Note: the PDK is modified. The flow below ran on ASAP7 with modified .lib files, in which the cells' delays, pin capacitances and power were randomly rescaled. The results are therefore not those of the original ASAP7. The other PDK files (.lef, .gds, wire RC) are unchanged.

[config.mk]
export PLATFORM = asap7
export DESIGN_NAME = lpm_lookup_arbiter
export DESIGN_NICKNAME = d
export VERILOG_FILES = /design/src/rtl/lpm_arb_pkg.sv /design/src/rtl/lpm_lookup_arbiter_rr_arbiter.sv /design/src/rtl/lpm_lookup_arbiter.sv
export SDC_FILE = /design/constraint.sdc
export NUM_CORES = 1
export LEC_CHECK = 0
export BC_NLDM_LIB_FILES = /design/modified/asap7sc7p5t_AO_RVT_FF_nldm_211120.lib /design/modified/asap7sc7p5t_INVBUF_RVT_FF_nldm_220122.lib /design/modified/asap7sc7p5t_OA_RVT_FF_nldm_211120.lib /design/modified/asap7sc7p5t_SIMPLE_RVT_FF_nldm_211120.lib /design/modified/asap7sc7p5t_SEQ_RVT_FF_nldm_220123.lib
export BUFFER_PORTS_ARGS = -buffer_cell BUFx2_ASAP7_75t_R
export CAP_MARGIN = 15
export CORE_ASPECT_RATIO = 0.7
export CORE_MARGIN = 1
export CORE_UTILIZATION = 53
export CORNER = BC
export CTS_BUF_LIST = BUFx8_ASAP7_75t_R
export DETAILED_ROUTE_END_ITERATION = 6
export PLACE_DENSITY = 0.84
export SETUP_SLACK_MARGIN = 40.0
export SYNTH_ARGS = -nofsm -noshare
export SYNTH_HDL_FRONTEND = slang
export SYNTH_SLANG_ARGS = --single-unit
[constraint.sdc]
# times in ps, capacitances in fF
create_clock -name clk -period 360 [get_ports clk]
set_input_delay 18 -clock clk [delete_from_list [all_inputs] [get_ports clk]]
set_output_delay 18 -clock clk [all_outputs]
set_load 2 [all_outputs]
[src/rtl/lpm_arb_pkg.sv]
// Shared definitions for the LPM lookup arbiter: one-hot FSM encodings,
// the miss next-hop value and the statistics counter width.
package lpm_arb_pkg;

  localparam int          STAT_W       = 32;
  localparam logic [31:0] MISS_NEXTHOP = 32'hffff_ffff;

  typedef enum logic [4:0] {
    ST_IDLE      = 5'b00001,
    ST_ISSUE     = 5'b00010,
    ST_WAIT_DONE = 5'b00100,
    ST_RESPOND   = 5'b01000,
    ST_DRAIN     = 5'b10000
  } state_t;

endpackage

[src/rtl/lpm_lookup_arbiter_rr_arbiter.sv]
// Combinational round-robin pick: first requester set at or after ptr+1,
// wrapping modulo NUM_REQ.
module rr_arbiter #(
  parameter int NUM_REQ = 4,
  parameter int REQ_W   = 2
) (
  input  logic [NUM_REQ-1:0] req,
  input  logic [REQ_W-1:0]   ptr,
  output logic [NUM_REQ-1:0] grant,
  output logic [REQ_W-1:0]   grant_idx,
  output logic               any
);

  logic [REQ_W-1:0] idx;

  always_comb begin
    grant     = '0;
    grant_idx = '0;
    any       = 1'b0;
    idx       = '0;
    for (int k = 1; k <= NUM_REQ; k++) begin
      idx = REQ_W'((int'(ptr) + k) % NUM_REQ);
      if (!any && req[idx]) begin
        any        = 1'b1;
        grant[idx] = 1'b1;
        grant_idx  = idx;
      end
    end
  end

endmodule

[src/rtl/lpm_lookup_arbiter.sv]
// Shares one lpm_lookup engine among NUM_REQ header parsers with round-robin
// grant and one lookup in flight. Optional watchdog: define LPM_ARB_TIMEOUT_EN.
module lpm_lookup_arbiter
  import lpm_arb_pkg::*;
#(
  parameter int NUM_REQ     = 4,
  parameter int REQ_W       = 2,
  parameter int TIMEOUT_CYC = 256
) (
  input  logic                  clk,
  input  logic                  reset,
  input  logic [NUM_REQ-1:0]    req_valid,
  input  logic [32*NUM_REQ-1:0] req_ip,
  output logic [NUM_REQ-1:0]    req_ready,
  output logic [NUM_REQ-1:0]    rsp_valid,
  output logic [15:0]           rsp_port,
  output logic [31:0]           rsp_nexthop_ip,
  output logic                  lpm_lookup_req,
  output logic [31:0]           lpm_search_ip,
  input  logic                  lpm_lookup_done,
  input  logic [31:0]           lpm_nexthop_ip,
  input  logic [15:0]           lpm_port,
  output logic [STAT_W-1:0]     stat_lookups,
  output logic [STAT_W-1:0]     stat_misses,
  input  logic                  stat_clear
);

  function automatic logic [STAT_W-1:0] sat_inc(input logic [STAT_W-1:0] v);
    return (v == '1) ? v : v + 1'b1;
  endfunction

  state_t               state;
  logic [REQ_W-1:0]     ptr;
  logic [NUM_REQ-1:0]   gsel;
  logic [NUM_REQ-1:0]   grant;
  logic [REQ_W-1:0]     grant_idx;
  logic                 any;
  logic                 accept;
  logic                 miss;

  rr_arbiter #(
    .NUM_REQ (NUM_REQ),
    .REQ_W   (REQ_W)
  ) u_rr (
    .req       (req_valid),
    .ptr       (ptr),
    .grant     (grant),
    .grant_idx (grant_idx),
    .any       (any)
  );

  assign accept = (state == ST_IDLE) && any;
  assign miss   = (state == ST_RESPOND) && (rsp_port == 16'h0000);

`ifdef LPM_ARB_TIMEOUT_EN
  localparam int WD_W = $clog2(TIMEOUT_CYC + 1);
  logic [WD_W-1:0] wd_cnt;
  logic            timed_out;
`else
  wire unused_timeout = (TIMEOUT_CYC > 0);
`endif

  always_ff @(posedge clk) begin
    if (reset) begin
      state          <= ST_IDLE;
      ptr            <= REQ_W'(NUM_REQ - 1);
      gsel           <= '0;
      req_ready      <= '0;
      rsp_valid      <= '0;
      rsp_port       <= '0;
      rsp_nexthop_ip <= MISS_NEXTHOP;
      lpm_lookup_req <= 1'b0;
      lpm_search_ip  <= '0;
      stat_lookups   <= '0;
      stat_misses    <= '0;
`ifdef LPM_ARB_TIMEOUT_EN
      wd_cnt         <= '0;
      timed_out      <= 1'b0;
`endif
    end else begin
      req_ready      <= '0;
      rsp_valid      <= '0;
      lpm_lookup_req <= 1'b0;

      // Clear has priority over a coincident increment.
      if (stat_clear)  stat_lookups <= '0;
      else if (accept) stat_lookups <= sat_inc(stat_lookups);
      if (stat_clear)  stat_misses  <= '0;
      else if (miss)   stat_misses  <= sat_inc(stat_misses);

      case (state)
        ST_IDLE: begin
          if (any) begin
            req_ready     <= grant;
            gsel          <= grant;
            ptr           <= grant_idx;
            lpm_search_ip <= req_ip[32*grant_idx +: 32];
            state         <= ST_ISSUE;
          end
        end
        ST_ISSUE: begin
          lpm_lookup_req <= 1'b1;
          state          <= ST_WAIT_DONE;
`ifdef LPM_ARB_TIMEOUT_EN
          wd_cnt         <= '0;
          timed_out      <= 1'b0;
`endif
        end
        ST_WAIT_DONE: begin
          if (lpm_lookup_done) begin
            rsp_port       <= lpm_port;
            rsp_nexthop_ip <= lpm_nexthop_ip;
            rsp_valid      <= gsel;
            state          <= ST_RESPOND;
          end
`ifdef LPM_ARB_TIMEOUT_EN
          else if (wd_cnt == WD_W'(TIMEOUT_CYC - 1)) begin
            rsp_port       <= '0;
            rsp_nexthop_ip <= MISS_NEXTHOP;
            rsp_valid      <= gsel;
            timed_out      <= 1'b1;
            state          <= ST_RESPOND;
          end else begin
            wd_cnt <= wd_cnt + 1'b1;
          end
`endif
        end
        ST_RESPOND: begin
`ifdef LPM_ARB_TIMEOUT_EN
          // A late done landing right here already ends the drain.
          if (timed_out && !lpm_lookup_done) state <= ST_DRAIN;
          else                               state <= ST_IDLE;
`else
          state <= ST_IDLE;
`endif
        end
`ifdef LPM_ARB_TIMEOUT_EN
        ST_DRAIN: begin
          if (lpm_lookup_done) state <= ST_IDLE;
        end
`endif
        default: state <= ST_IDLE;
      endcase
    end
  end

endmodule

[asap7_excerpts/config.mk]
# Some lines of asap7/config.mk
# A value set with ?= is a default, which the design's own settings replace.
export DONT_USE_CELLS          = *x1p*_ASAP7* *xp*_ASAP7*
export DONT_USE_CELLS          += SDF* ICG*
export PLACE_DENSITY ?= 0.60
export MIN_ROUTING_LAYER       ?= M2
export MIN_CLK_ROUTING_LAYER   ?= M4
export MAX_ROUTING_LAYER       ?= M7
[asap7_excerpts/tech.lef]
# Some lines of asap7/lef/asap7_tech_1x_201209.lef
LAYER M1
  TYPE ROUTING ;
  DIRECTION VERTICAL ;
  PITCH 0.036 ;
  WIDTH 0.018 ;
END M1
LAYER M2
  TYPE ROUTING ;
  DIRECTION HORIZONTAL ;
  WIDTH 0.018 ;
  PITCH 0.045 0.036 ;
END M2
LAYER M3
  TYPE ROUTING ;
  DIRECTION VERTICAL ;
  PITCH 0.036 ;
  WIDTH 0.018 ;
END M3
LAYER M4
  TYPE ROUTING ;
  DIRECTION HORIZONTAL ;
  PITCH 0.048 ;
  WIDTH 0.024 ;
END M4
LAYER M5
  TYPE ROUTING ;
  DIRECTION VERTICAL ;
  PITCH 0.048 ;
  WIDTH 0.024 ;
END M5
LAYER M6
  TYPE ROUTING ;
  DIRECTION HORIZONTAL ;
  PITCH 0.064 ;
  WIDTH 0.032 ;
END M6
LAYER M7
  TYPE ROUTING ;
  DIRECTION VERTICAL ;
  PITCH 0.064 ;
  WIDTH 0.032 ;
  TYPE ROUTING ;
  DIRECTION VERTICAL ;
END M7
# Some lines of asap7/lef/asap7sc7p5t_28_R_1x_220121a.lef
SITE asap7sc7p5t
  CLASS CORE ;
  SIZE 0.054 BY 0.270 ;
END asap7sc7p5t
[asap7_excerpts/setRC.tcl]
# Some lines of asap7/setRC.tcl
# kohm/um and fF/um, for estimates until the routed wires are extracted.
set_layer_rc -layer M2 -resistance 4.62311E-02 -capacitance 1.84542E-01
set_layer_rc -layer M3 -resistance 3.63251E-02 -capacitance 1.53955E-01
set_layer_rc -layer M4 -resistance 2.03083E-02 -capacitance 1.89434E-01
set_layer_rc -layer M5 -resistance 1.93005E-02 -capacitance 1.71593E-01
set_layer_rc -layer M6 -resistance 1.18619E-02 -capacitance 1.76146E-01
set_layer_rc -layer M7 -resistance 1.25311E-02 -capacitance 1.47030E-01
set_wire_rc -signal -resistance 3.23151E-02 -capacitance 1.73323E-01
set_wire_rc -clock -resistance 5.13971E-02 -capacitance 1.44549E-01
[asap7_excerpts/modified/cells.lib]
/* Modified .lib (not the original ASAP7 values) */
/* Excerpt of the modified library that the flow read. It holds, for a selection of cell families,
   the type with the most total area after synthesis (run 1). Some cells of the worst setup path
   after synthesis (run 1) are included. Some of that path's arcs have their delay table, with only
   the index points near the path's slews and loads. Further tables are examples, with their first
   few index points only. Units and nominal conditions, the same in each file, are given once. Other
   cells, attributes and tables are omitted. */
/* /design/modified/asap7sc7p5t_AO_RVT_FF_nldm_211120.lib (modified) */
library (asap7sc7p5t_AO_RVT_FF_nldm_211120) {
  delay_model : table_lookup;
  capacitive_load_unit (1,ff);
  leakage_power_unit : "1pW";
  time_unit : "1ps";
  voltage_unit : "1V";
  nom_voltage : 0.77;
  lu_table_template (delay_template_7x7_x1) {
    variable_1 : input_net_transition;
    variable_2 : total_output_net_capacitance;
  }
  power_lut_template (power_template_7x7_x1) {
    variable_1 : input_transition_time;
    variable_2 : total_output_net_capacitance;
  }
  cell (AO21x1_ASAP7_75t_R) {
    area : 0.08748;
    leakage_power () {
      value : 90.2166;
    }
    pin (Y) {
      direction : output;
      function : "(A1 * A2) + (B)";
      max_capacitance : 46.08;
      timing () {
        related_pin : "A1";
        timing_sense : positive_unate;
        timing_type : combinational;
        cell_rise (delay_template_7x7_x1) {
          index_1 ("5, 10");
          index_2 ("0.72, 1.44");
          values ( \
            "12.5516, 14.8671", \
            "13.4453, 15.7646" \
          );
        }
      }
      internal_power () {
        related_pin : "B";
        when : "(!A1 * !A2)";
        rise_power (power_template_7x7_x1) {
          index_1 ("5, 10");
          index_2 ("0.72, 1.44");
          values ( \
            "0.135774, 0.142161", \
            "0.129254, 0.13451" \
          );
        }
      }
    }
    pin (A1) {
      direction : input;
      capacitance : 0.80601;
    }
    pin (A2) {
      direction : input;
      capacitance : 0.824425;
    }
    pin (B) {
      direction : input;
      capacitance : 0.824802;
    }
  }
}
/* /design/modified/asap7sc7p5t_INVBUF_RVT_FF_nldm_220122.lib (modified) */
library (asap7sc7p5t_INVBUF_RVT_FF_nldm_211120) {
  lu_table_template (delay_template_7x7_x1) {
    variable_1 : input_net_transition;
    variable_2 : total_output_net_capacitance;
  }
  power_lut_template (power_template_7x7_x1) {
    variable_1 : input_transition_time;
    variable_2 : total_output_net_capacitance;
  }
  cell (BUFx2_ASAP7_75t_R) {
    area : 0.0729;
    leakage_power () {
      value : 120.9;
    }
    pin (Y) {
      direction : output;
      function : "A";
      max_capacitance : 92.16;
    }
    pin (A) {
      direction : input;
      capacitance : 0.755925;
    }
  }
  cell (BUFx3_ASAP7_75t_R) {
    area : 0.08748;
    pin (Y) {
      direction : output;
      function : "A";
      max_capacitance : 92.16;
      timing () {
        related_pin : "A";
        timing_sense : positive_unate;
        timing_type : combinational;
        cell_rise (delay_template_7x7_x1) {
          index_1 ("5, 10, 20");
          index_2 ("5.76, 11.52");
          values ( \
            "19.0788, 25.3502", \
            "20.844, 27.1064", \
            "24.0654, 30.277" \
          );
        }
      }
    }
    pin (A) {
      direction : input;
      capacitance : 0.908502;
    }
  }
  cell (INVx1_ASAP7_75t_R) {
    area : 0.04374;
    leakage_power () {
      value : 37.5086;
    }
    pin (Y) {
      direction : output;
      function : "!A";
      max_capacitance : 46.08;
      timing () {
        related_pin : "A";
        timing_sense : negative_unate;
        timing_type : combinational;
        cell_rise (delay_template_7x7_x1) {
          index_1 ("5, 10, 20");
          index_2 ("0.72, 1.44, 2.88");
          values ( \
            "3.91253, 5.40021, 8.31334", \
            "5.02593, 6.66703, 9.56703", \
            "6.60162, 8.7815, 12.2165" \
          );
        }
      }
      internal_power () {
        related_pin : "A";
        rise_power (power_template_7x7_x1) {
          index_1 ("5, 10");
          index_2 ("0.72, 1.44, 2.88");
          values ( \
            "0.159236, 0.163999, 0.167906", \
            "0.153317, 0.156183, 0.159084" \
          );
        }
      }
    }
    pin (A) {
      direction : input;
      capacitance : 0.868319;
    }
  }
}
/* /design/modified/asap7sc7p5t_OA_RVT_FF_nldm_211120.lib (modified) */
library (asap7sc7p5t_OA_RVT_FF_nldm_211120) {
  lu_table_template (delay_template_7x7_x1) {
    variable_1 : input_net_transition;
    variable_2 : total_output_net_capacitance;
  }
  cell (OA21x2_ASAP7_75t_R) {
    area : 0.10206;
    leakage_power () {
      value : 111.289;
    }
    pin (Y) {
      direction : output;
      function : "(A1 * B) + (A2 * B)";
      max_capacitance : 92.16;
      timing () {
        related_pin : "A1";
        timing_sense : positive_unate;
        timing_type : combinational;
        cell_rise (delay_template_7x7_x1) {
          index_1 ("5, 10, 20");
          index_2 ("1.44, 2.88");
          values ( \
            "14.9911, 17.4166", \
            "16.3919, 18.818", \
            "19.0775, 21.4786" \
          );
        }
      }
    }
    pin (A1) {
      direction : input;
      capacitance : 0.587439;
    }
    pin (A2) {
      direction : input;
      capacitance : 0.616065;
    }
    pin (B) {
      direction : input;
      capacitance : 0.604505;
    }
  }
}
/* /design/modified/asap7sc7p5t_SIMPLE_RVT_FF_nldm_211120.lib (modified) */
library (asap7sc7p5t_SIMPLE_RVT_FF_nldm_250407) {
  lu_table_template (delay_template_7x7) {
    variable_1 : input_net_transition;
    variable_2 : total_output_net_capacitance;
  }
  cell (AND3x1_ASAP7_75t_R) {
    area : 0.08748;
    cell_leakage_power : 69.6409;
    leakage_power () {
      value : 69.6409;
    }
    pin (Y) {
      direction : output;
      function : "(A * B * C)";
      max_capacitance : 46.08;
    }
    pin (A) {
      direction : input;
      capacitance : 0.581457;
    }
    pin (B) {
      direction : input;
      capacitance : 0.545078;
    }
    pin (C) {
      direction : input;
      capacitance : 0.574421;
    }
  }
  cell (AND4x1_ASAP7_75t_R) {
    area : 0.10206;
    pin (Y) {
      direction : output;
      function : "(A * B * C * D)";
      max_capacitance : 46.08;
      timing () {
        related_pin : "C";
        timing_sense : positive_unate;
        timing_type : combinational;
        cell_rise (delay_template_7x7) {
          index_1 ("40, 80, 160");
          index_2 ("0.72, 1.44");
          values ( \
            "36.6294, 40.8811", \
            "41.6276, 45.9729", \
            "49.1615, 53.7275" \
          );
        }
      }
    }
    pin (A) {
      direction : input;
      capacitance : 0.585255;
    }
    pin (B) {
      direction : input;
      capacitance : 0.546335;
    }
    pin (C) {
      direction : input;
      capacitance : 0.544779;
    }
    pin (D) {
      direction : input;
      capacitance : 0.56075;
    }
  }
  cell (NAND2x1_ASAP7_75t_R) {
    area : 0.08748;
    cell_leakage_power : 98.5808;
    leakage_power () {
      value : 98.5808;
    }
    pin (Y) {
      direction : output;
      function : "(!A) + (!B)";
      max_capacitance : 46.08;
    }
    pin (A) {
      direction : input;
      capacitance : 1.12214;
    }
    pin (B) {
      direction : input;
      capacitance : 1.12377;
    }
  }
  cell (NAND2x2_ASAP7_75t_R) {
    area : 0.1458;
    pin (Y) {
      direction : output;
      function : "(!A) + (!B)";
      max_capacitance : 92.16;
      timing () {
        related_pin : "A";
        timing_sense : negative_unate;
        timing_type : combinational;
        cell_fall (delay_template_7x7) {
          index_1 ("10, 20, 40");
          index_2 ("5.76, 11.52");
          values ( \
            "13.5038, 20.6223", \
            "15.6338, 23.0256", \
            "18.6744, 27.1126" \
          );
        }
      }
    }
    pin (A) {
      direction : input;
      capacitance : 2.18305;
    }
    pin (B) {
      direction : input;
      capacitance : 2.31063;
    }
  }
  cell (NOR2x1_ASAP7_75t_R) {
    area : 0.08748;
    cell_leakage_power : 84.8649;
    leakage_power () {
      value : 84.8649;
    }
    pin (Y) {
      direction : output;
      function : "(!A * !B)";
      max_capacitance : 46.08;
      timing () {
        related_pin : "A";
        timing_sense : negative_unate;
        timing_type : combinational;
        cell_rise (delay_template_7x7) {
          index_1 ("5, 10");
          index_2 ("0.72, 1.44");
          values ( \
            "8.44325, 10.794", \
            "9.95984, 12.3856" \
          );
        }
      }
    }
    pin (A) {
      direction : input;
      capacitance : 1.35091;
    }
    pin (B) {
      direction : input;
      capacitance : 1.3692;
    }
  }
  cell (OR2x2_ASAP7_75t_R) {
    area : 0.08748;
    cell_leakage_power : 197.578;
    leakage_power () {
      value : 197.578;
    }
    pin (Y) {
      direction : output;
      function : "(A) + (B)";
      max_capacitance : 92.16;
      timing () {
        related_pin : "A";
        timing_sense : positive_unate;
        timing_type : combinational;
        cell_rise (delay_template_7x7) {
          index_1 ("5, 10");
          index_2 ("1.44, 2.88");
          values ( \
            "11.2841, 13.1448", \
            "12.5171, 14.3729" \
          );
        }
      }
    }
    pin (A) {
      direction : input;
      capacitance : 0.775061;
    }
    pin (B) {
      direction : input;
      capacitance : 0.772257;
    }
  }
  cell (XNOR2x2_ASAP7_75t_R) {
    area : 0.16038;
    cell_leakage_power : 279.401;
    leakage_power () {
      value : 279.401;
    }
    pin (Y) {
      direction : output;
      function : "(A * B) + (!A * !B)";
      max_capacitance : 92.16;
      timing () {
        related_pin : "B";
        timing_sense : non_unate;
        timing_type : combinational;
        cell_rise (delay_template_7x7) {
          index_1 ("20, 40, 80");
          index_2 ("1.44, 2.88");
          values ( \
            "21.4564, 23.4494", \
            "24.6259, 26.6209", \
            "29.203, 31.2082" \
          );
        }
      }
    }
    pin (A) {
      direction : input;
      capacitance : 0.995661;
    }
    pin (B) {
      direction : input;
      capacitance : 0.933193;
    }
  }
}
/* /design/modified/asap7sc7p5t_SEQ_RVT_FF_nldm_220123.lib (modified) */
library (asap7sc7p5t_SEQ_RVT_FF_nldm_220123) {
  lu_table_template (delay_template_7x7) {
    variable_1 : input_net_transition;
    variable_2 : total_output_net_capacitance;
  }
  power_lut_template (passive_power_template_7x1) {
    variable_1 : input_transition_time;
  }
  cell (DFFHQNx1_ASAP7_75t_R) {
    area : 0.2916;
    leakage_power () {
      value : 167.275;
    }
    pin (QN) {
      direction : output;
      function : "IQN";
      max_capacitance : 46.08;
      timing () {
        related_pin : "CLK";
        timing_sense : non_unate;
        timing_type : rising_edge;
        cell_rise (delay_template_7x7) {
          index_1 ("5, 10, 20");
          index_2 ("2.88, 5.76");
          values ( \
            "53.1661, 64.5619", \
            "55.0903, 66.5116", \
            "58.3384, 69.736" \
          );
        }
      }
    }
    pin (CLK) {
      direction : input;
      capacitance : 0.683833;
      internal_power () {
        when : "(!D * !QN)";
        fall_power (passive_power_template_7x1) {
          index_1 ("5, 10, 20");
          values ( \
            "0.817531, 0.810932, 0.805058" \
          );
        }
      }
    }
    pin (D) {
      direction : input;
      capacitance : 0.813968;
    }
    ff (IQN,IQNN) {
      clocked_on : "CLK";
      next_state : "!D";
    }
  }
}
Results with the modified .lib:
Yosys cells after proc, flatten, opt, wreduce, memory -nomap -nowiden
Cells that the tools add are included.

word-level totals
  flip-flop bits (word level) = 164
  logic and storage cells = 96
  output and inout port bits = 153

cells by class
  $add $sub $neg = 6
  $lt $le $gt $ge = 8
  equal/unequal tests = 8
  reductions and logical operators = 21
  shift operators = 1
  bitwise operators = 9
  multiplexer cells = 32

operator list
  cell                                                         count
  variable part select 128 x 8 -> 32 bit                       1
  adder 32 x 1 -> 32 bit (second input constant)               2
  == test 32 bit (second input constant)                       2
  zero test 16 bit                                             1
  2-to-1 mux 4 bit                                             4
  case mux 5 bit (3 select lines)                              1
  2-to-1 mux 1 bit                                             13
  less-than comparator 2 x 3 -> 1 bit (second input constant)  4
  OR 4 bit                                                     3
  2-to-1 mux 5 bit                                             2
  AND reduction 2 bit                                          5
  logical AND 1 bit                                            9
  binary-select mux 1 bit (select 2 bit)                       4
  demux 1 bit (select 2 bit)                                   4
  >= comparator 2 x 1 -> 1 bit (second input constant)         4
  2-to-1 mux 2 bit                                             4
  NOT 1 bit                                                    6
  OR reduction 3 bit                                           2
  == test 5 x 1 -> 1 bit (second input constant)               1
  == test 5 x 2 -> 1 bit (second input constant)               1
  == test 5 x 3 -> 1 bit (second input constant)               1
  == test 5 x 4 -> 1 bit (second input constant)               1
  adder 2 x 1 -> 2 bit (second input constant)                 2
  adder 2 bit (second input constant)                          2
  3 further kinds                                              6

Longest topological paths before layout
Gate-level depths: netlist (run 1).

  depth after elaboration = 15
  gate-level depth with buffers = 9

Hierarchy
A second synthesis (run 1) with hierarchy kept.

unflattened totals
  cell total of the unflattened synthesis = 1082
  area, all modules = 127.808 sq um

by module, submodules not included
  module              area an instance (sq um)  instances  cells each
  lpm_lookup_arbiter  124.426                   1          1049
  rr_arbiter          3.383                     1          33

Least setup slack after synthesis (run 1)
No wires, ideal clock.

  path kind = register -> register
  from = register state[1]
  to = register stat_misses[13]
  setup time = 19.3 ps
  setup slack = 75.1 ps
  data arrival time = 265.6 ps
  period minus slack after synthesis = 284.9 ps
  buffers on the path = 1
  stages on the path, launching flop included = 8
  cell sequence = DFFHQNx1 AND4x1 AND5x2 AND4x1 BUFx3 NAND2x2 XNOR2x2 AND2x2

between the ends
  cells in the longest elaborated chain, start to end = 3

ends and longest elaborated chain
  what                                  line                       source
  from (decl)                           lpm_lookup_arbiter.sv:32   state_t state;
  from (signal assigned)                lpm_lookup_arbiter.sv:65   state <= ST_IDLE;
  from (signal assigned)                lpm_lookup_arbiter.sv:98   state <= ST_ISSUE;
  from (signal assigned)                lpm_lookup_arbiter.sv:103  state <= ST_WAIT_DONE;
  == test 5 x 4 -> 1 bit                lpm_lookup_arbiter.sv:53   assign miss = (state == ST_RESPOND) && (rsp_port == 16'h0000);
  logical AND 1 bit                     lpm_lookup_arbiter.sv:53
  AND reduction 2 bit (no source line)  -
  to (signal assigned)                  lpm_lookup_arbiter.sv:89   else if (miss) stat_misses <= sat_inc(stat_misses);
  to (decl)                             lpm_lookup_arbiter.sv:24   output logic [STAT_W-1:0] stat_misses,

Every way passes these cells.
A chain may end at the register's enable or synchronous reset.

Worst setup path in the final report (run 1)
  from = register state[1]
  to = register lpm_search_ip[6]

between the ends
  cells in the longest elaborated chain, start to end = 2

ends and longest elaborated chain
  what                                  line                      source
  == test 5 x 1 -> 1 bit                lpm_lookup_arbiter.sv:91  case (state)
  AND reduction 2 bit (no source line)  -
  to (signal assigned)                  lpm_lookup_arbiter.sv:97  lpm_search_ip <= req_ip[32*grant_idx +: 32];
  to (decl)                             lpm_lookup_arbiter.sv:19  output logic [31:0] lpm_search_ip,

Every way passes these cells.

The excerpt's cells in the synthesized netlist (run 1)
instances and area
  library cell                   count  area of all instances (sq um)
  DFFHQNx1                       163    47.531
  AO21x1                         158    13.822
  INVx1                          171    7.480
  OA21x2                         52     5.307
  AND3x1                         58     5.074
  BUFx2                          56     4.082
  OR2x2                          43     3.762
  NOR2x1                         36     3.149
  XNOR2x2                        15     2.406
  NAND2x1                        24     2.100
  AND4x1                         11     1.123
  BUFx3                          7      0.612
  NAND2x2                        1      0.146
  types not in the excerpt (22)  203    25.296
  all cells                      998    121.889

Slew, load and delay along the worst setup path after synthesis (run 1)
No wires, ideal clock.

launch
  path kind = register -> register
  launch clock arrival = 0.0 ps

arcs
  library cell  timing arc  edges         slew at the input (ps)  load (fF)  arc delay (ps)  output arrival (ps)
  DFFHQNx1      CLK -> QN   rise -> rise  0.0                     5.48       61.5            61.5
  AND4x1        C -> Y      rise -> rise  50.5                    0.91       39.1            100.6
  AND5x2        E -> Y      rise -> rise  17.5                    3.54       48.8            149.4
  AND4x1        B -> Y      rise -> rise  26.4                    0.91       35.7            185.1
  BUFx3         A -> Y      rise -> rise  17.2                    6.33       23.8            208.9
  NAND2x2       A -> Y      rise -> fall  18.8                    6.61       16.5            225.4
  XNOR2x2       B -> Y      fall -> rise  22.9                    0.51       20.6            246.0
  AND2x2        B -> Y      rise -> rise  5.9                     0.81       19.6            265.6

end of the path
  data arrival time = 265.6 ps
  data required time = 340.7 ps
  setup slack = 75.1 ps

Results with the modified .lib:
==> results of run 1 <==
-- cell families after synthesis --
kind of cell | count (synthesis) | share of synthesized area (%)
AO/OA/AOI/OAI | 304 | 26.4
XOR/XNOR | 17 | 2.25
buffers and inverters | 234 | 9.99
flip-flops | 163 | 39.0
AND/OR/NAND/NOR | 280 | 22.4
-- sequential cells by signal (all words and copies together) (netlist names), 2 cells and up --
register and cells:
gsel 4, rsp_nexthop_ip 32, stat_misses 32, req_ready 4, stat_lookups 32, ptr 2
rsp_port 16, rsp_valid 4, lpm_search_ip 32, state 4
-- worst reg2reg max path, delay by kind of cell, from the launching register on --
family	cells	stage delay [ps]
compound gates	1	59
buf+inv	2	61
simple gates	3	111
flops	1	71
-- path summary, 6_finish.rpt --
path              startpoint                end
setup reg to reg    state[1]   lpm_search_ip[6]
setup / recovery    state[1]   lpm_search_ip[6]
hold reg to reg      gsel[2]       rsp_valid[2]
hold / removal    req_ip[83]  lpm_search_ip[19]
-- metal layers --
layer / global-route usage (%) / vias up / wire length [um]
M4: 8.19 / 225 / 592
M6: 0 / 0 / 0
M1: - / 4529 / -
M5: 5.27 / 0 / 204
M2: 29.9 / 5979 / 1170
M3: 27.2 / 1135 / 1580
M7: 0 / - / 0
-- through the flow --
stage	total power [W]	util (%)	hold WS [ps]	instances
after floorplan	0.00123	-	19.8	998
after global placement	0.00134	64.8	39.9	1376
after detailed placement	0.00135	64.9	39.8	1377
after CTS	0.00210	75.2	0.00992	1658
after global routing	0.00215	75.2	0.603	1660
final	0.00211	75.2	1.90	1660
-- power groups by stage --
stage               Clock, W  Combinational (W)  Sequential (W)
finish              0.000663           0.000584        0.000865
global route        0.000685           0.000599        0.000865
CTS                 0.000666           0.000572        0.000864
detailed placement         0           0.000455        0.000893
global placement           0           0.000452        0.000893
floorplan                  0           0.000337        0.000890
-- cell type report --
class / instances / area (um2) / area share (%)
multi-input combinational: 601 / 62.3 / 36.8
timing repair buffer: 601 / 44.3 / 26.2
clock buffer: 21 / 3.67 / 2.17
clock inverter: 11 / 1.12 / 0.664
inverter: 171 / 7.48 / 4.43
tap: 92 / 2.68 / 1.59
sequential: 163 / 47.5 / 28.1
-- cells in the final DEF (no fill, tap or decap), types with 3 or more instances in the layout --
master,n
AND2x2_ASAP7_75t_R,19
AND2x4_ASAP7_75t_R,3
AND3x1_ASAP7_75t_R,58
AND4x1_ASAP7_75t_R,10
AND4x2_ASAP7_75t_R,4
AND5x2_ASAP7_75t_R,3
AO21x1_ASAP7_75t_R,158
AO222x2_ASAP7_75t_R,32
AOI21x1_ASAP7_75t_R,13
BUFx2_ASAP7_75t_R,587
BUFx3_ASAP7_75t_R,11
BUFx8_ASAP7_75t_R,21
DFFHQNx1_ASAP7_75t_R,163
INVx1_ASAP7_75t_R,171
INVx2_ASAP7_75t_R,4
NAND2x1_ASAP7_75t_R,23
NOR2x1_ASAP7_75t_R,36
NOR3x1_ASAP7_75t_R,10
OA211x2_ASAP7_75t_R,26
OA21x2_ASAP7_75t_R,52
OAI21x1_ASAP7_75t_R,19
OR2x2_ASAP7_75t_R,43
OR3x1_ASAP7_75t_R,34
OR4x1_ASAP7_75t_R,20
OR5x1_ASAP7_75t_R,9
XNOR2x2_ASAP7_75t_R,15
==> metrics.txt, run 1 <==
# TYPE chip_impl_metric gauge
chip_impl_info{name="status",value="finished, final reports clean"} 1
chip_impl_metric{name="final-max-slew-violation-count",unit=""} 0
chip_impl_metric{name="register_bit_count_reported_by_yosys",unit=""} 163
chip_impl_metric{name="comb_power_share",unit="%"} 27.7
chip_impl_metric{name="totalNegativeSetupSlack",unit="ps"} 0
chip_impl_metric{name="cts_hold_buf",unit=""} 249
chip_impl_metric{name="detail_route.first_pass.iterations",unit=""} 4
chip_impl_metric{name="internal_power",unit="W"} 0.00148
chip_impl_info{name="ys.flop_type",value="DFFHQNx1_ASAP7_75t_R"} 1
chip_impl_metric{name="synth-warning-count",unit=""} 1
chip_impl_info{name="synthTopCellsByArea",value="DFFHQNx1_ASAP7_75t_R 39%, AO21x1_ASAP7_75t_R 11%, INVx1_ASAP7_75t_R 6.1%"} 1
chip_impl_metric{name="grt_overflow_total",unit=""} 0
chip_impl_metric{name="layout.cell_area.non_filler",unit="um2"} 169
chip_impl_metric{name="post_dp_cell_area",unit="um2"} 146
chip_impl_metric{name="power_density_over_cell_area",unit="nW/um2"} 12500
chip_impl_metric{name="die-height",unit="um"} 14.7
chip_impl_metric{name="antenna-diode-count",unit=""} 0
chip_impl_metric{name="clock_latency_reported_for_the_late_side_of_the_worst_skew_pair",unit="ps"} 65
chip_impl_metric{name="critical_path_cell_count",unit=""} 6
chip_impl_metric{name="switching_share",unit="%"} 29.8
chip_impl_metric{name="ys_types",unit=""} 35
chip_impl_metric{name="routed_wire_length_per_instance",unit="um"} 2.13
chip_impl_metric{name="nNetsFinal",unit=""} 1739
chip_impl_metric{name="clock_sinks",unit=""} 163
chip_impl_metric{name="synth.yosys.seq_area_share",unit="%"} 39.0
chip_impl_metric{name="number_of_buffers_created_by_cts",unit=""} 17
chip_impl_metric{name="port_buffers",unit=""} 336
chip_impl_metric{name="final.period_utilization",unit="%"} 87.0
chip_impl_metric{name="period_minus_ws_final",unit="ps"} 313
chip_impl_metric{name="global_route_usage_over_all_layers",unit="%"} 14.3
chip_impl_metric{name="worst-slew-pin-transition",unit="ps"} 183
chip_impl_metric{name="initial_utilization",unit="%"} 54.3
chip_impl_info{name="post-synth-top-count-cell",value="INVx1_ASAP7_75t_R"} 1
chip_impl_metric{name="worst_path_fanout_max",unit=""} 32
chip_impl_info{name="timing.critical_path.cells",value="AND4x2 -> NAND2x1 -> NOR3x1 -> BUFx3 -> AO222x2 -> BUFx2"} 1
chip_impl_metric{name="grt_pass1_wl",unit="um"} 5450
chip_impl_info{name="grt_setup_unrepaired",value="no"} 1
chip_impl_metric{name="floorplan.die.width",unit="um"} 20.1
chip_impl_info{name="synth_top_cell_by_area",value="DFFHQNx1_ASAP7_75t_R"} 1
chip_impl_info{name="worst_hold_path_type",value="in -> reg"} 1
chip_impl_info{name="synthTopCellsByCount",value="171 x INVx1_ASAP7_75t_R, 163 x DFFHQNx1_ASAP7_75t_R, 158 x AO21x1_ASAP7_75t_R, 58 x AND3x1_ASAP7_75t_R, 56 x BUFx2_ASAP7_75t_R"} 1
chip_impl_metric{name="clock-skew-final",unit="ps"} 5.77
chip_impl_metric{name="post-route-drc-count",unit=""} 0
chip_impl_metric{name="cpPeakStageDelay",unit="ps"} 71
chip_impl_info{name="critPathLaunchType",value="register"} 1
chip_impl_metric{name="number_of_global_route_vias_before_repair",unit=""} 11172
chip_impl_metric{name="cts_setup_buffers",unit=""} 0
chip_impl_info{name="class_of_the_most_critical_setup_path",value="reg -> reg"} 1
chip_impl_metric{name="mappedNetlistNets",unit=""} 1182
chip_impl_metric{name="synth_async_sr_flop_share",unit="%"} 0
chip_impl_metric{name="seqPwrFrac",unit="%"} 40.9
chip_impl_info{name="cpLargestDelayFamily",value="simple AND/OR/NAND/NOR gates"} 1
chip_impl_metric{name="post-dp-hpwl",unit="um"} 2370
chip_impl_metric{name="drv_cap",unit=""} 0
chip_impl_metric{name="floorplan.die_area",unit="um2"} 296
chip_impl_metric{name="htree_levels",unit=""} 4
chip_impl_metric{name="area_delta_synth_final",unit="%"} 38.6
chip_impl_metric{name="power.share.clock",unit="%"} 31.4
chip_impl_info{name="clk_root_buffer_cell",value="BUFx8_ASAP7_75t_R"} 1
chip_impl_metric{name="critical_path_buf_inv_count",unit=""} 2
chip_impl_metric{name="hold_viol_final",unit=""} 0
chip_impl_metric{name="mappedNetlistArea",unit="um2"} 122
chip_impl_metric{name="p_switching",unit="W"} 0.000629
chip_impl_metric{name="core-area",unit="um2"} 225
chip_impl_metric{name="post_synth_inst_count",unit=""} 998
chip_impl_metric{name="initialDrtViolationCount",unit=""} 379
chip_impl_metric{name="worst-endpoint-arrival",unit="ps"} 368
chip_impl_metric{name="cts.path.max_buffers",unit=""} 2
chip_impl_metric{name="floorplan.io_pins",unit=""} 337
chip_impl_metric{name="final_layout_size_suffix_gt1_share",unit="%"} 53.3
chip_impl_metric{name="reg2reg_setup_slack",unit="ps"} 47
chip_impl_metric{name="worst-endpoint-required",unit="ps"} 415
chip_impl_info{name="clock_tree_from_tritoncts",value="done"} 1
chip_impl_metric{name="p_leak",unit="nW"} 139
chip_impl_metric{name="cts.clk_slew.worst_paths",unit="ps"} 20
chip_impl_metric{name="ff2ff_path_depth",unit=""} 6
chip_impl_metric{name="resize_count_post_cts",unit=""} 0
chip_impl_metric{name="max_clock_freq",unit="MHz"} 3190
chip_impl_metric{name="vias_per_cell",unit=""} 7.15
chip_impl_metric{name="synth_top_cell_area_share",unit="%"} 39.0
chip_impl_metric{name="postLayoutSetupSlackWorst",unit="ps"} 46.6
chip_impl_metric{name="antenna_nets_post_route",unit=""} 0
chip_impl_metric{name="dr_total_vias",unit=""} 11868
chip_impl_metric{name="place.gp.congestion",unit=""} 0.590
chip_impl_metric{name="num_rows",unit=""} 46
chip_impl_metric{name="fillCellCount",unit=""} 976
chip_impl_metric{name="routed_wl",unit="um"} 3540
chip_impl_metric{name="syn_area_per_cell",unit="um2"} 0.122
chip_impl_info{name="worstSetupEndpointType",value="register"} 1
chip_impl_metric{name="hold-path-cell-count",unit=""} 4
chip_impl_metric{name="max-vdd-ir-drop",unit="uV"} 4530
chip_impl_metric{name="grt_max_degree",unit=""} 56
chip_impl_info{name="slowest_stage",value="DFFHQNx1_ASAP7_75t_R"} 1
chip_impl_metric{name="dpl_worst_slack",unit="ps"} 55.8
chip_impl_metric{name="slew-limit-headroom",unit="%"} 42.7
chip_impl_metric{name="setup_viol",unit=""} 0
Note: power is estimated with default switching activity, not from simulation.
==> run 2, diff against run 1 <==
- CORE_UTILIZATION: 53 -> 51
- PLACE_DENSITY: 0.84 -> 0.81
Results with the modified .lib:
==> run 2 against run 1 <==
- setup slack better by 1.6 ps
- highest routed layer unchanged
- total power is 0.92% lower
- sequential power hardly changed
- cell area is 0.36% higher
- non-clock buffer count is 12 higher
- clock power is 3.3% lower
- combinational power hardly changed
- core utilization is 2.6 points lower
- critical endpoint is now lpm_search_ip[0]
- wire length is 1.5% higher
==> metrics.txt, run 2 (synthesis gave the netlist of run 1 again) <==
# TYPE chip_impl_metric gauge
chip_impl_metric{name="antenna-diode-count",unit=""} 0
chip_impl_metric{name="worst-endpoint-required",unit="ps"} 420
chip_impl_metric{name="final.period_utilization",unit="%"} 86.6
chip_impl_metric{name="p_leak",unit="nW"} 140
chip_impl_metric{name="number_of_buffers_created_by_cts",unit=""} 17
chip_impl_info{name="clk_root_buffer_cell",value="BUFx8_ASAP7_75t_R"} 1
chip_impl_metric{name="cts.clk_slew.worst_paths",unit="ps"} 17
chip_impl_metric{name="global_route_usage_over_all_layers",unit="%"} 14.2
chip_impl_metric{name="hold_viol_final",unit=""} 0
chip_impl_metric{name="die-height",unit="um"} 14.9
chip_impl_metric{name="ff2ff_path_depth",unit=""} 9
chip_impl_metric{name="clock-skew-final",unit="ps"} 6.20
chip_impl_metric{name="antenna_nets_post_route",unit=""} 0
chip_impl_metric{name="place.gp.congestion",unit=""} 0.607
chip_impl_metric{name="power_density_over_cell_area",unit="nW/um2"} 12300
chip_impl_info{name="class_of_the_most_critical_setup_path",value="reg -> reg"} 1
chip_impl_metric{name="layout.cell_area.non_filler",unit="um2"} 170
chip_impl_metric{name="detail_route.first_pass.iterations",unit=""} 4
chip_impl_metric{name="post-route-util",unit="%"} 72.6
chip_impl_metric{name="post-route-drc-count",unit=""} 0
chip_impl_metric{name="final_layout_size_suffix_gt1_share",unit="%"} 53.6
chip_impl_metric{name="max-vdd-ir-drop",unit="uV"} 4350
chip_impl_metric{name="cpPeakStageDelay",unit="ps"} 67
chip_impl_info{name="layout.cells.most_common",value="BUFx2_ASAP7_75t_R"} 1
chip_impl_metric{name="finish.cell_count_without_fillers",unit=""} 1673
chip_impl_metric{name="core-area",unit="um2"} 234
chip_impl_metric{name="initialDrtViolationCount",unit=""} 254
chip_impl_metric{name="num_rows",unit=""} 47
chip_impl_metric{name="max_clock_freq",unit="MHz"} 3210
chip_impl_info{name="clock_tree_from_tritoncts",value="done"} 1
chip_impl_metric{name="nNetsFinal",unit=""} 1751
chip_impl_metric{name="number_of_global_route_vias_before_repair",unit=""} 11445
chip_impl_metric{name="worst-slew-pin-transition",unit="ps"} 190
chip_impl_info{name="timing.critical_path.to",value="lpm_search_ip[0]"} 1
chip_impl_metric{name="floorplan.die.width",unit="um"} 20.5
chip_impl_metric{name="cts_setup_buffers",unit=""} 0
chip_impl_info{name="worstSetupEndpointType",value="register"} 1
chip_impl_metric{name="grt_pass1_wl",unit="um"} 5610
chip_impl_metric{name="reg2reg_setup_slack",unit="ps"} 48
chip_impl_info{name="critPathLaunchType",value="register"} 1
chip_impl_info{name="grt_setup_unrepaired",value="no"} 1
chip_impl_info{name="worst_hold_path_type",value="in -> reg"} 1
chip_impl_metric{name="routed_wl",unit="um"} 3600
chip_impl_metric{name="fin_hold_ws",unit="ps"} 3.54
chip_impl_metric{name="port_buffers",unit=""} 336
chip_impl_metric{name="routed_wire_length_per_instance",unit="um"} 2.15
chip_impl_metric{name="grt_overflow_total",unit=""} 0
chip_impl_metric{name="drv_cap",unit=""} 0
chip_impl_metric{name="final-max-slew-violation-count",unit=""} 0
chip_impl_info{name="worst_setup_path_startpoint",value="ptr[1]"} 1
chip_impl_metric{name="setup_viol",unit=""} 0
chip_impl_info{name="regToRegEndpoint",value="lpm_search_ip[0]"} 1
chip_impl_metric{name="worst-endpoint-arrival",unit="ps"} 372
chip_impl_info{name="status",value="finished, final reports clean"} 1
chip_impl_metric{name="cts.path.max_buffers",unit=""} 2
chip_impl_metric{name="dr_total_vias",unit=""} 11864
chip_impl_metric{name="period_minus_ws_final",unit="ps"} 312
chip_impl_metric{name="floorplan.die_area",unit="um2"} 306
chip_impl_metric{name="htree_levels",unit=""} 4
chip_impl_metric{name="clock_latency_reported_for_the_late_side_of_the_worst_skew_pair",unit="ps"} 66
chip_impl_info{name="slowest_stage",value="DFFHQNx1_ASAP7_75t_R"} 1
chip_impl_metric{name="place.detailed.instances",unit=""} 1381
chip_impl_info{name="worst_r2r_startpoint",value="ptr[1]"} 1
chip_impl_metric{name="post_dp_cell_area",unit="um2"} 146
chip_impl_metric{name="clock_sinks",unit=""} 163
chip_impl_metric{name="slew-limit-headroom",unit="%"} 40.8
chip_impl_metric{name="worst_path_fanout_max",unit=""} 28
chip_impl_info{name="timing.critical_path.cells",value="INVx1 -> AND3x1 -> AOI21x1 -> BUFx3 -> AND3x1 -> AO21x1 -> BUFx2 -> AO222x2 -> BUFx2"} 1
chip_impl_metric{name="initial_utilization",unit="%"} 52.2
chip_impl_metric{name="floorplan.io_pins",unit=""} 337
chip_impl_info{name="layout_common_cells",value="597 x BUFx2_ASAP7_75t_R, 172 x INVx1_ASAP7_75t_R, 163 x DFFHQNx1_ASAP7_75t_R, 157 x AO21x1_ASAP7_75t_R, 58 x AND3x1_ASAP7_75t_R"} 1
chip_impl_metric{name="grt_max_degree",unit=""} 58
chip_impl_metric{name="post-dp-hpwl",unit="um"} 2370
chip_impl_metric{name="totalNegativeSetupSlack",unit="ps"} 0
chip_impl_metric{name="area_delta_synth_final",unit="%"} 39.2
chip_impl_metric{name="vias_per_cell",unit=""} 7.09
## run 2: cell types whose count changed in the layout (fill, tap and decap cells not counted), moves of 2 or more
cell,change
BUFx2_ASAP7_75t_R,+10
BUFx6f_ASAP7_75t_R,+2
INVx4_ASAP7_75t_R,+3
INVx6_ASAP7_75t_R,-2
## run 2: timing repair
action	CTS	global route
hold buffers	259	2
endpoints found under the hold margin	94	2
resized for setup	0	2
setup endpoints to repair	0	4
## run 2: final cells by class
cell class	instances	area (um2)
tap	94	2.74
sequential	163	47.5
clock inverter	10	0.700
inverter	171	7.48
multi-input combinational	601	62.3
fill	1072	64.1
timing repair buffer	613	45.2
clock buffer	21	3.67
## run 2: where the power goes
part           switching [W]  internal (W)  total (W)
clock               0.000317      0.000324   0.000641
sequential         0.0000319      0.000835   0.000867
combinational       0.000265      0.000320   0.000585
## run 2: metal layers
metal	track usage, %	vias to the layer above	wire length (um)
M1	-	4551	-
M2	30.0	5984	1170
M3	25.9	1065	1600
M4	8.43	264	603
M5	5.98	0	225
M6	0	0	0
M7	0	-	0
## run 2: metrics by stage
step	setup WS (ps)	total power (W)
5_1_grt	44.0	0.00213
4_1_cts	43.3	0.00208
3_5_place_dp	55.9	0.00135
2_1_floorplan	75.1	0.00123
3_3_place_gp	57.5	0.00135
6_report	48.3	0.00209
## run 2: critical path: cells and delay by family (launching register included)
family / cells / cell delay, ps
AO/OA/AOI/OAI: 3 / 64
buffers and inverters: 4 / 98
flip-flops: 1 / 67
AND/OR/NAND/NOR: 2 / 73
## run 2: worst min-delay path by stage
stage                  from           endpoint  slack [ps]  depth (start not counted)
6_report        req_ip[120]  lpm_search_ip[24]           4                          4
2_1_floorplan  req_valid[3]       req_ready[3]          20                          1
3_5_place_dp    lpm_port[2]        rsp_port[2]          40                          2
4_1_cts         req_ip[109]  lpm_search_ip[13]         0.1                          4
5_1_grt         req_ip[117]  lpm_search_ip[21]         0.4                          4
3_3_place_gp    lpm_port[2]        rsp_port[2]          40                          2
==> run 3, diff against run 2 <==
- CORE_UTILIZATION: 51 -> 45
- PLACE_DENSITY: 0.81 -> 0.73
Results with the modified .lib:
==> run 3 against run 2 <==
- maximum frequency shrank 0.66%
- critical endpoint is now lpm_search_ip[30]
- sequential share of layout area down 0.26 points
- largest cell class unchanged
- setup slack got worse by 2.1 ps
- core utilization down 7.9 points
- cell area increased by 0.98%
- non-clock buffer count is 21 higher
- sequential power hardly changed
- largest power group unchanged
- worst hold slack better by 0.16 ps
- wire length fell by 4.0%
- clock-buffer cell count unchanged
- total power increased by 0.12%
- highest routed layer unchanged
==> metrics.txt, run 3 (synthesis gave the netlist of run 1 again) <==
# TYPE chip_impl_metric gauge
chip_impl_info{name="status",value="finished, final reports clean"} 1
chip_impl_metric{name="ff2ff_path_depth",unit=""} 9
chip_impl_metric{name="layout.cell_area.non_filler",unit="um2"} 171
chip_impl_metric{name="post_dp_cell_area",unit="um2"} 146
chip_impl_metric{name="floorplan.io_pins",unit=""} 337
chip_impl_info{name="clock_tree_from_tritoncts",value="done"} 1
chip_impl_info{name="clk_root_buffer_cell",value="BUFx8_ASAP7_75t_R"} 1
chip_impl_metric{name="clock-skew-final",unit="ps"} 5.47
chip_impl_metric{name="critical_path_cell_count",unit=""} 9
chip_impl_metric{name="max-vdd-ir-drop",unit="uV"} 3330
chip_impl_metric{name="clock_sinks",unit=""} 163
chip_impl_metric{name="period_minus_ws_final",unit="ps"} 314
chip_impl_metric{name="vias_per_cell",unit=""} 6.85
chip_impl_metric{name="setup_viol",unit=""} 0
chip_impl_info{name="path_common_cell",value="AO21x1_ASAP7_75t_R"} 1
chip_impl_metric{name="routed_wl",unit="um"} 3460
chip_impl_metric{name="p_leak",unit="nW"} 141
chip_impl_metric{name="worst-endpoint-required",unit="ps"} 424
chip_impl_metric{name="m2_length",unit="um"} 1220
chip_impl_metric{name="antenna_nets_post_route",unit=""} 0
chip_impl_metric{name="worst-endpoint-arrival",unit="ps"} 377
chip_impl_metric{name="num_rows",unit=""} 50
chip_impl_info{name="layout_common_cells",value="618 x BUFx2_ASAP7_75t_R, 173 x INVx1_ASAP7_75t_R, 162 x DFFHQNx1_ASAP7_75t_R, 158 x AO21x1_ASAP7_75t_R, 58 x AND3x1_ASAP7_75t_R"} 1
chip_impl_metric{name="hold_viol_final",unit=""} 0
chip_impl_metric{name="core-area",unit="um2"} 265
chip_impl_metric{name="routed-wl-m3",unit="um"} 1520
chip_impl_metric{name="area_delta_synth_final",unit="%"} 40.5
chip_impl_metric{name="grt_overflow_total",unit=""} 0
chip_impl_metric{name="final-max-slew-violation-count",unit=""} 0
chip_impl_metric{name="antenna-diode-count",unit=""} 0
chip_impl_metric{name="initialDrtViolationCount",unit=""} 241
chip_impl_info{name="layout.cells.most_common",value="BUFx2_ASAP7_75t_R"} 1
chip_impl_info{name="cpLargestDelayFamily",value="compound AO/OA/AOI/OAI gates"} 1
chip_impl_metric{name="drv_cap",unit=""} 0
chip_impl_metric{name="die-height",unit="um"} 15.8
chip_impl_metric{name="floorplan.die.width",unit="um"} 21.7
chip_impl_metric{name="p_switching",unit="W"} 0.000612
chip_impl_metric{name="post-dp-hpwl",unit="um"} 2350
chip_impl_info{name="worstSetupEndpointType",value="register"} 1
chip_impl_metric{name="switching_share",unit="%"} 29.2
chip_impl_metric{name="final.period_utilization",unit="%"} 87.2
chip_impl_metric{name="htree_levels",unit=""} 4
chip_impl_metric{name="m4_wirelength",unit="um"} 500
chip_impl_metric{name="post-route-drc-count",unit=""} 0
chip_impl_info{name="worst_setup_path_startpoint",value="ptr[1]"} 1
chip_impl_info{name="timing.critical_path.cells",value="AND2x2 -> AO21x1 -> AO21x1 -> BUFx3 -> OA21x2 -> AO21x1 -> BUFx2 -> AO222x2 -> BUFx2"} 1
chip_impl_metric{name="power.share.clock",unit="%"} 30.8
chip_impl_metric{name="place.gp.congestion",unit=""} 0.585
chip_impl_metric{name="worst-slew-pin-transition",unit="ps"} 179
chip_impl_info{name="grt_setup_unrepaired",value="no"} 1
chip_impl_metric{name="power_density_over_cell_area",unit="nW/um2"} 12200
chip_impl_info{name="worst_r2r_startpoint",value="ptr[1]"} 1
chip_impl_metric{name="number_of_buffers_created_by_cts",unit=""} 17
chip_impl_metric{name="comb_power_share",unit="%"} 27.9
chip_impl_metric{name="internal_power",unit="W"} 0.00148
chip_impl_metric{name="max_clock_freq",unit="MHz"} 3190
chip_impl_metric{name="global_route_usage_over_all_layers",unit="%"} 12.1
chip_impl_metric{name="initial_utilization",unit="%"} 46.1
chip_impl_metric{name="clock_latency_reported_for_the_late_side_of_the_worst_skew_pair",unit="ps"} 65
chip_impl_metric{name="dr_total_vias",unit=""} 11652
chip_impl_info{name="class_of_the_most_critical_setup_path",value="reg -> reg"} 1
chip_impl_metric{name="detail_route.first_pass.iterations",unit=""} 4
chip_impl_info{name="worst_hold_path_type",value="in -> reg"} 1
chip_impl_metric{name="port_buffers",unit=""} 336
chip_impl_info{name="regToRegEndpoint",value="lpm_search_ip[30]"} 1
chip_impl_metric{name="reg2reg_setup_slack",unit="ps"} 46
chip_impl_metric{name="slew-limit-headroom",unit="%"} 44.0
chip_impl_metric{name="routed_wire_length_per_instance",unit="um"} 2.03
chip_impl_metric{name="number_of_global_route_vias_before_repair",unit=""} 11234
chip_impl_metric{name="seqPwrFrac",unit="%"} 41.3
chip_impl_metric{name="critical_path_buf_inv_count",unit=""} 3
chip_impl_metric{name="grt_max_degree",unit=""} 57
chip_impl_metric{name="nNetsFinal",unit=""} 1772
chip_impl_metric{name="cts.path.max_buffers",unit=""} 2
chip_impl_metric{name="totalNegativeSetupSlack",unit="ps"} 0
chip_impl_info{name="routed.top_layer",value="M5"} 1
chip_impl_metric{name="final_layout_size_suffix_gt1_share",unit="%"} 54.2
chip_impl_metric{name="floorplan.die_area",unit="um2"} 342
chip_impl_metric{name="cpPeakStageDelay",unit="ps"} 69
chip_impl_metric{name="grt_pass1_wl",unit="um"} 5410
chip_impl_info{name="critPathLaunchType",value="register"} 1
chip_impl_info{name="slowest_stage",value="DFFHQNx2_ASAP7_75t_R"} 1
chip_impl_metric{name="worst_path_fanout_max",unit=""} 37
chip_impl_metric{name="cts.clk_slew.worst_paths",unit="ps"} 18
chip_impl_info{name="timing.critical_path.to",value="lpm_search_ip[30]"} 1
## run 3: changes by cell type in the layout (fill, tap and decap cells not counted), sizes merged
cell,change
BUF,+21
## run 3: layer usage
| layer | vias up | GRT usage (%) |
|---|---|---|
| M7 | - | 0 |
| M6 | 0 | 0 |
| M5 | 0 | 4.75 |
| M4 | 237 | 6.31 |
| M3 | 933 | 22.5 |
| M2 | 5888 | 26.0 |
| M1 | 4594 | - |
## run 3: worst min path at each step
stage                        end          from  cells past startpoint
3_5_place_dp        rsp_port[10]  lpm_port[10]                      2
6_report       lpm_search_ip[18]   req_ip[114]                      4
2_1_floorplan       req_ready[3]  req_valid[3]                      1
3_3_place_gp        rsp_port[11]  lpm_port[11]                      2
5_1_grt        lpm_search_ip[18]   req_ip[114]                      4
4_1_cts        lpm_search_ip[18]   req_ip[114]                      4
## run 3: repair_timing
action / 4_1_cts / 5_1_grt
hold buffers: 279 / 3
setup endpoints to repair: 0 / 18
gates resized for setup: 0 / 1
setup buffers: 0 / 2
endpoints found under the hold margin: 94 / 3
## run 3: power by group through the flow
| stage | Combinational [W] | Clock, W | Sequential (W) |
|---|---|---|---|
| 6_report | 0.000585 | 0.000645 | 0.000865 |
| 5_1_grt | 0.000604 | 0.000670 | 0.000867 |
| 4_1_cts | 0.000573 | 0.000650 | 0.000866 |
| 3_5_place_dp | 0.000451 | 0 | 0.000895 |
| 3_3_place_gp | 0.000450 | 0 | 0.000896 |
| 2_1_floorplan | 0.000337 | 0 | 0.000890 |
## run 3: cell type report
type | instances | area, um2
Clock buffer | 21 | 3.67
Sequential cell | 163 | 47.5
Multi-Input combinational cell | 601 | 62.3
Clock inverter | 10 | 0.714
Inverter | 171 | 7.48
Timing Repair Buffer | 634 | 46.7
Tap cell | 100 | 2.92
Fill cell | 1295 | 93.4
## run 3: tightest hold or removal path, stage by stage
cell and delay (ps):
BUFx2_ASAP7_75t_R 13, AO21x1_ASAP7_75t_R 16, AO222x2_ASAP7_75t_R 20, BUFx2_ASAP7_75t_R 15
## run 3: per-stage QoR
| step | cells | power [W] | setup WS (ps) | utilization (%) | hold WS (ps) |
|---|---|---|---|---|---|
| floorplan | 998 | 0.00123 | 75.1 | - | 19.8 |
| global placement | 1385 | 0.00135 | 59.3 | 55.2 | 39.7 |
| finish | 1700 | 0.00210 | 46.2 | 64.7 | 3.70 |
| global route | 1700 | 0.00214 | 45.8 | 64.7 | 0.634 |
| CTS | 1695 | 0.00209 | 43.3 | 64.6 | 0.0746 |
| detailed placement | 1385 | 0.00135 | 55.4 | 55.2 | 39.8 |
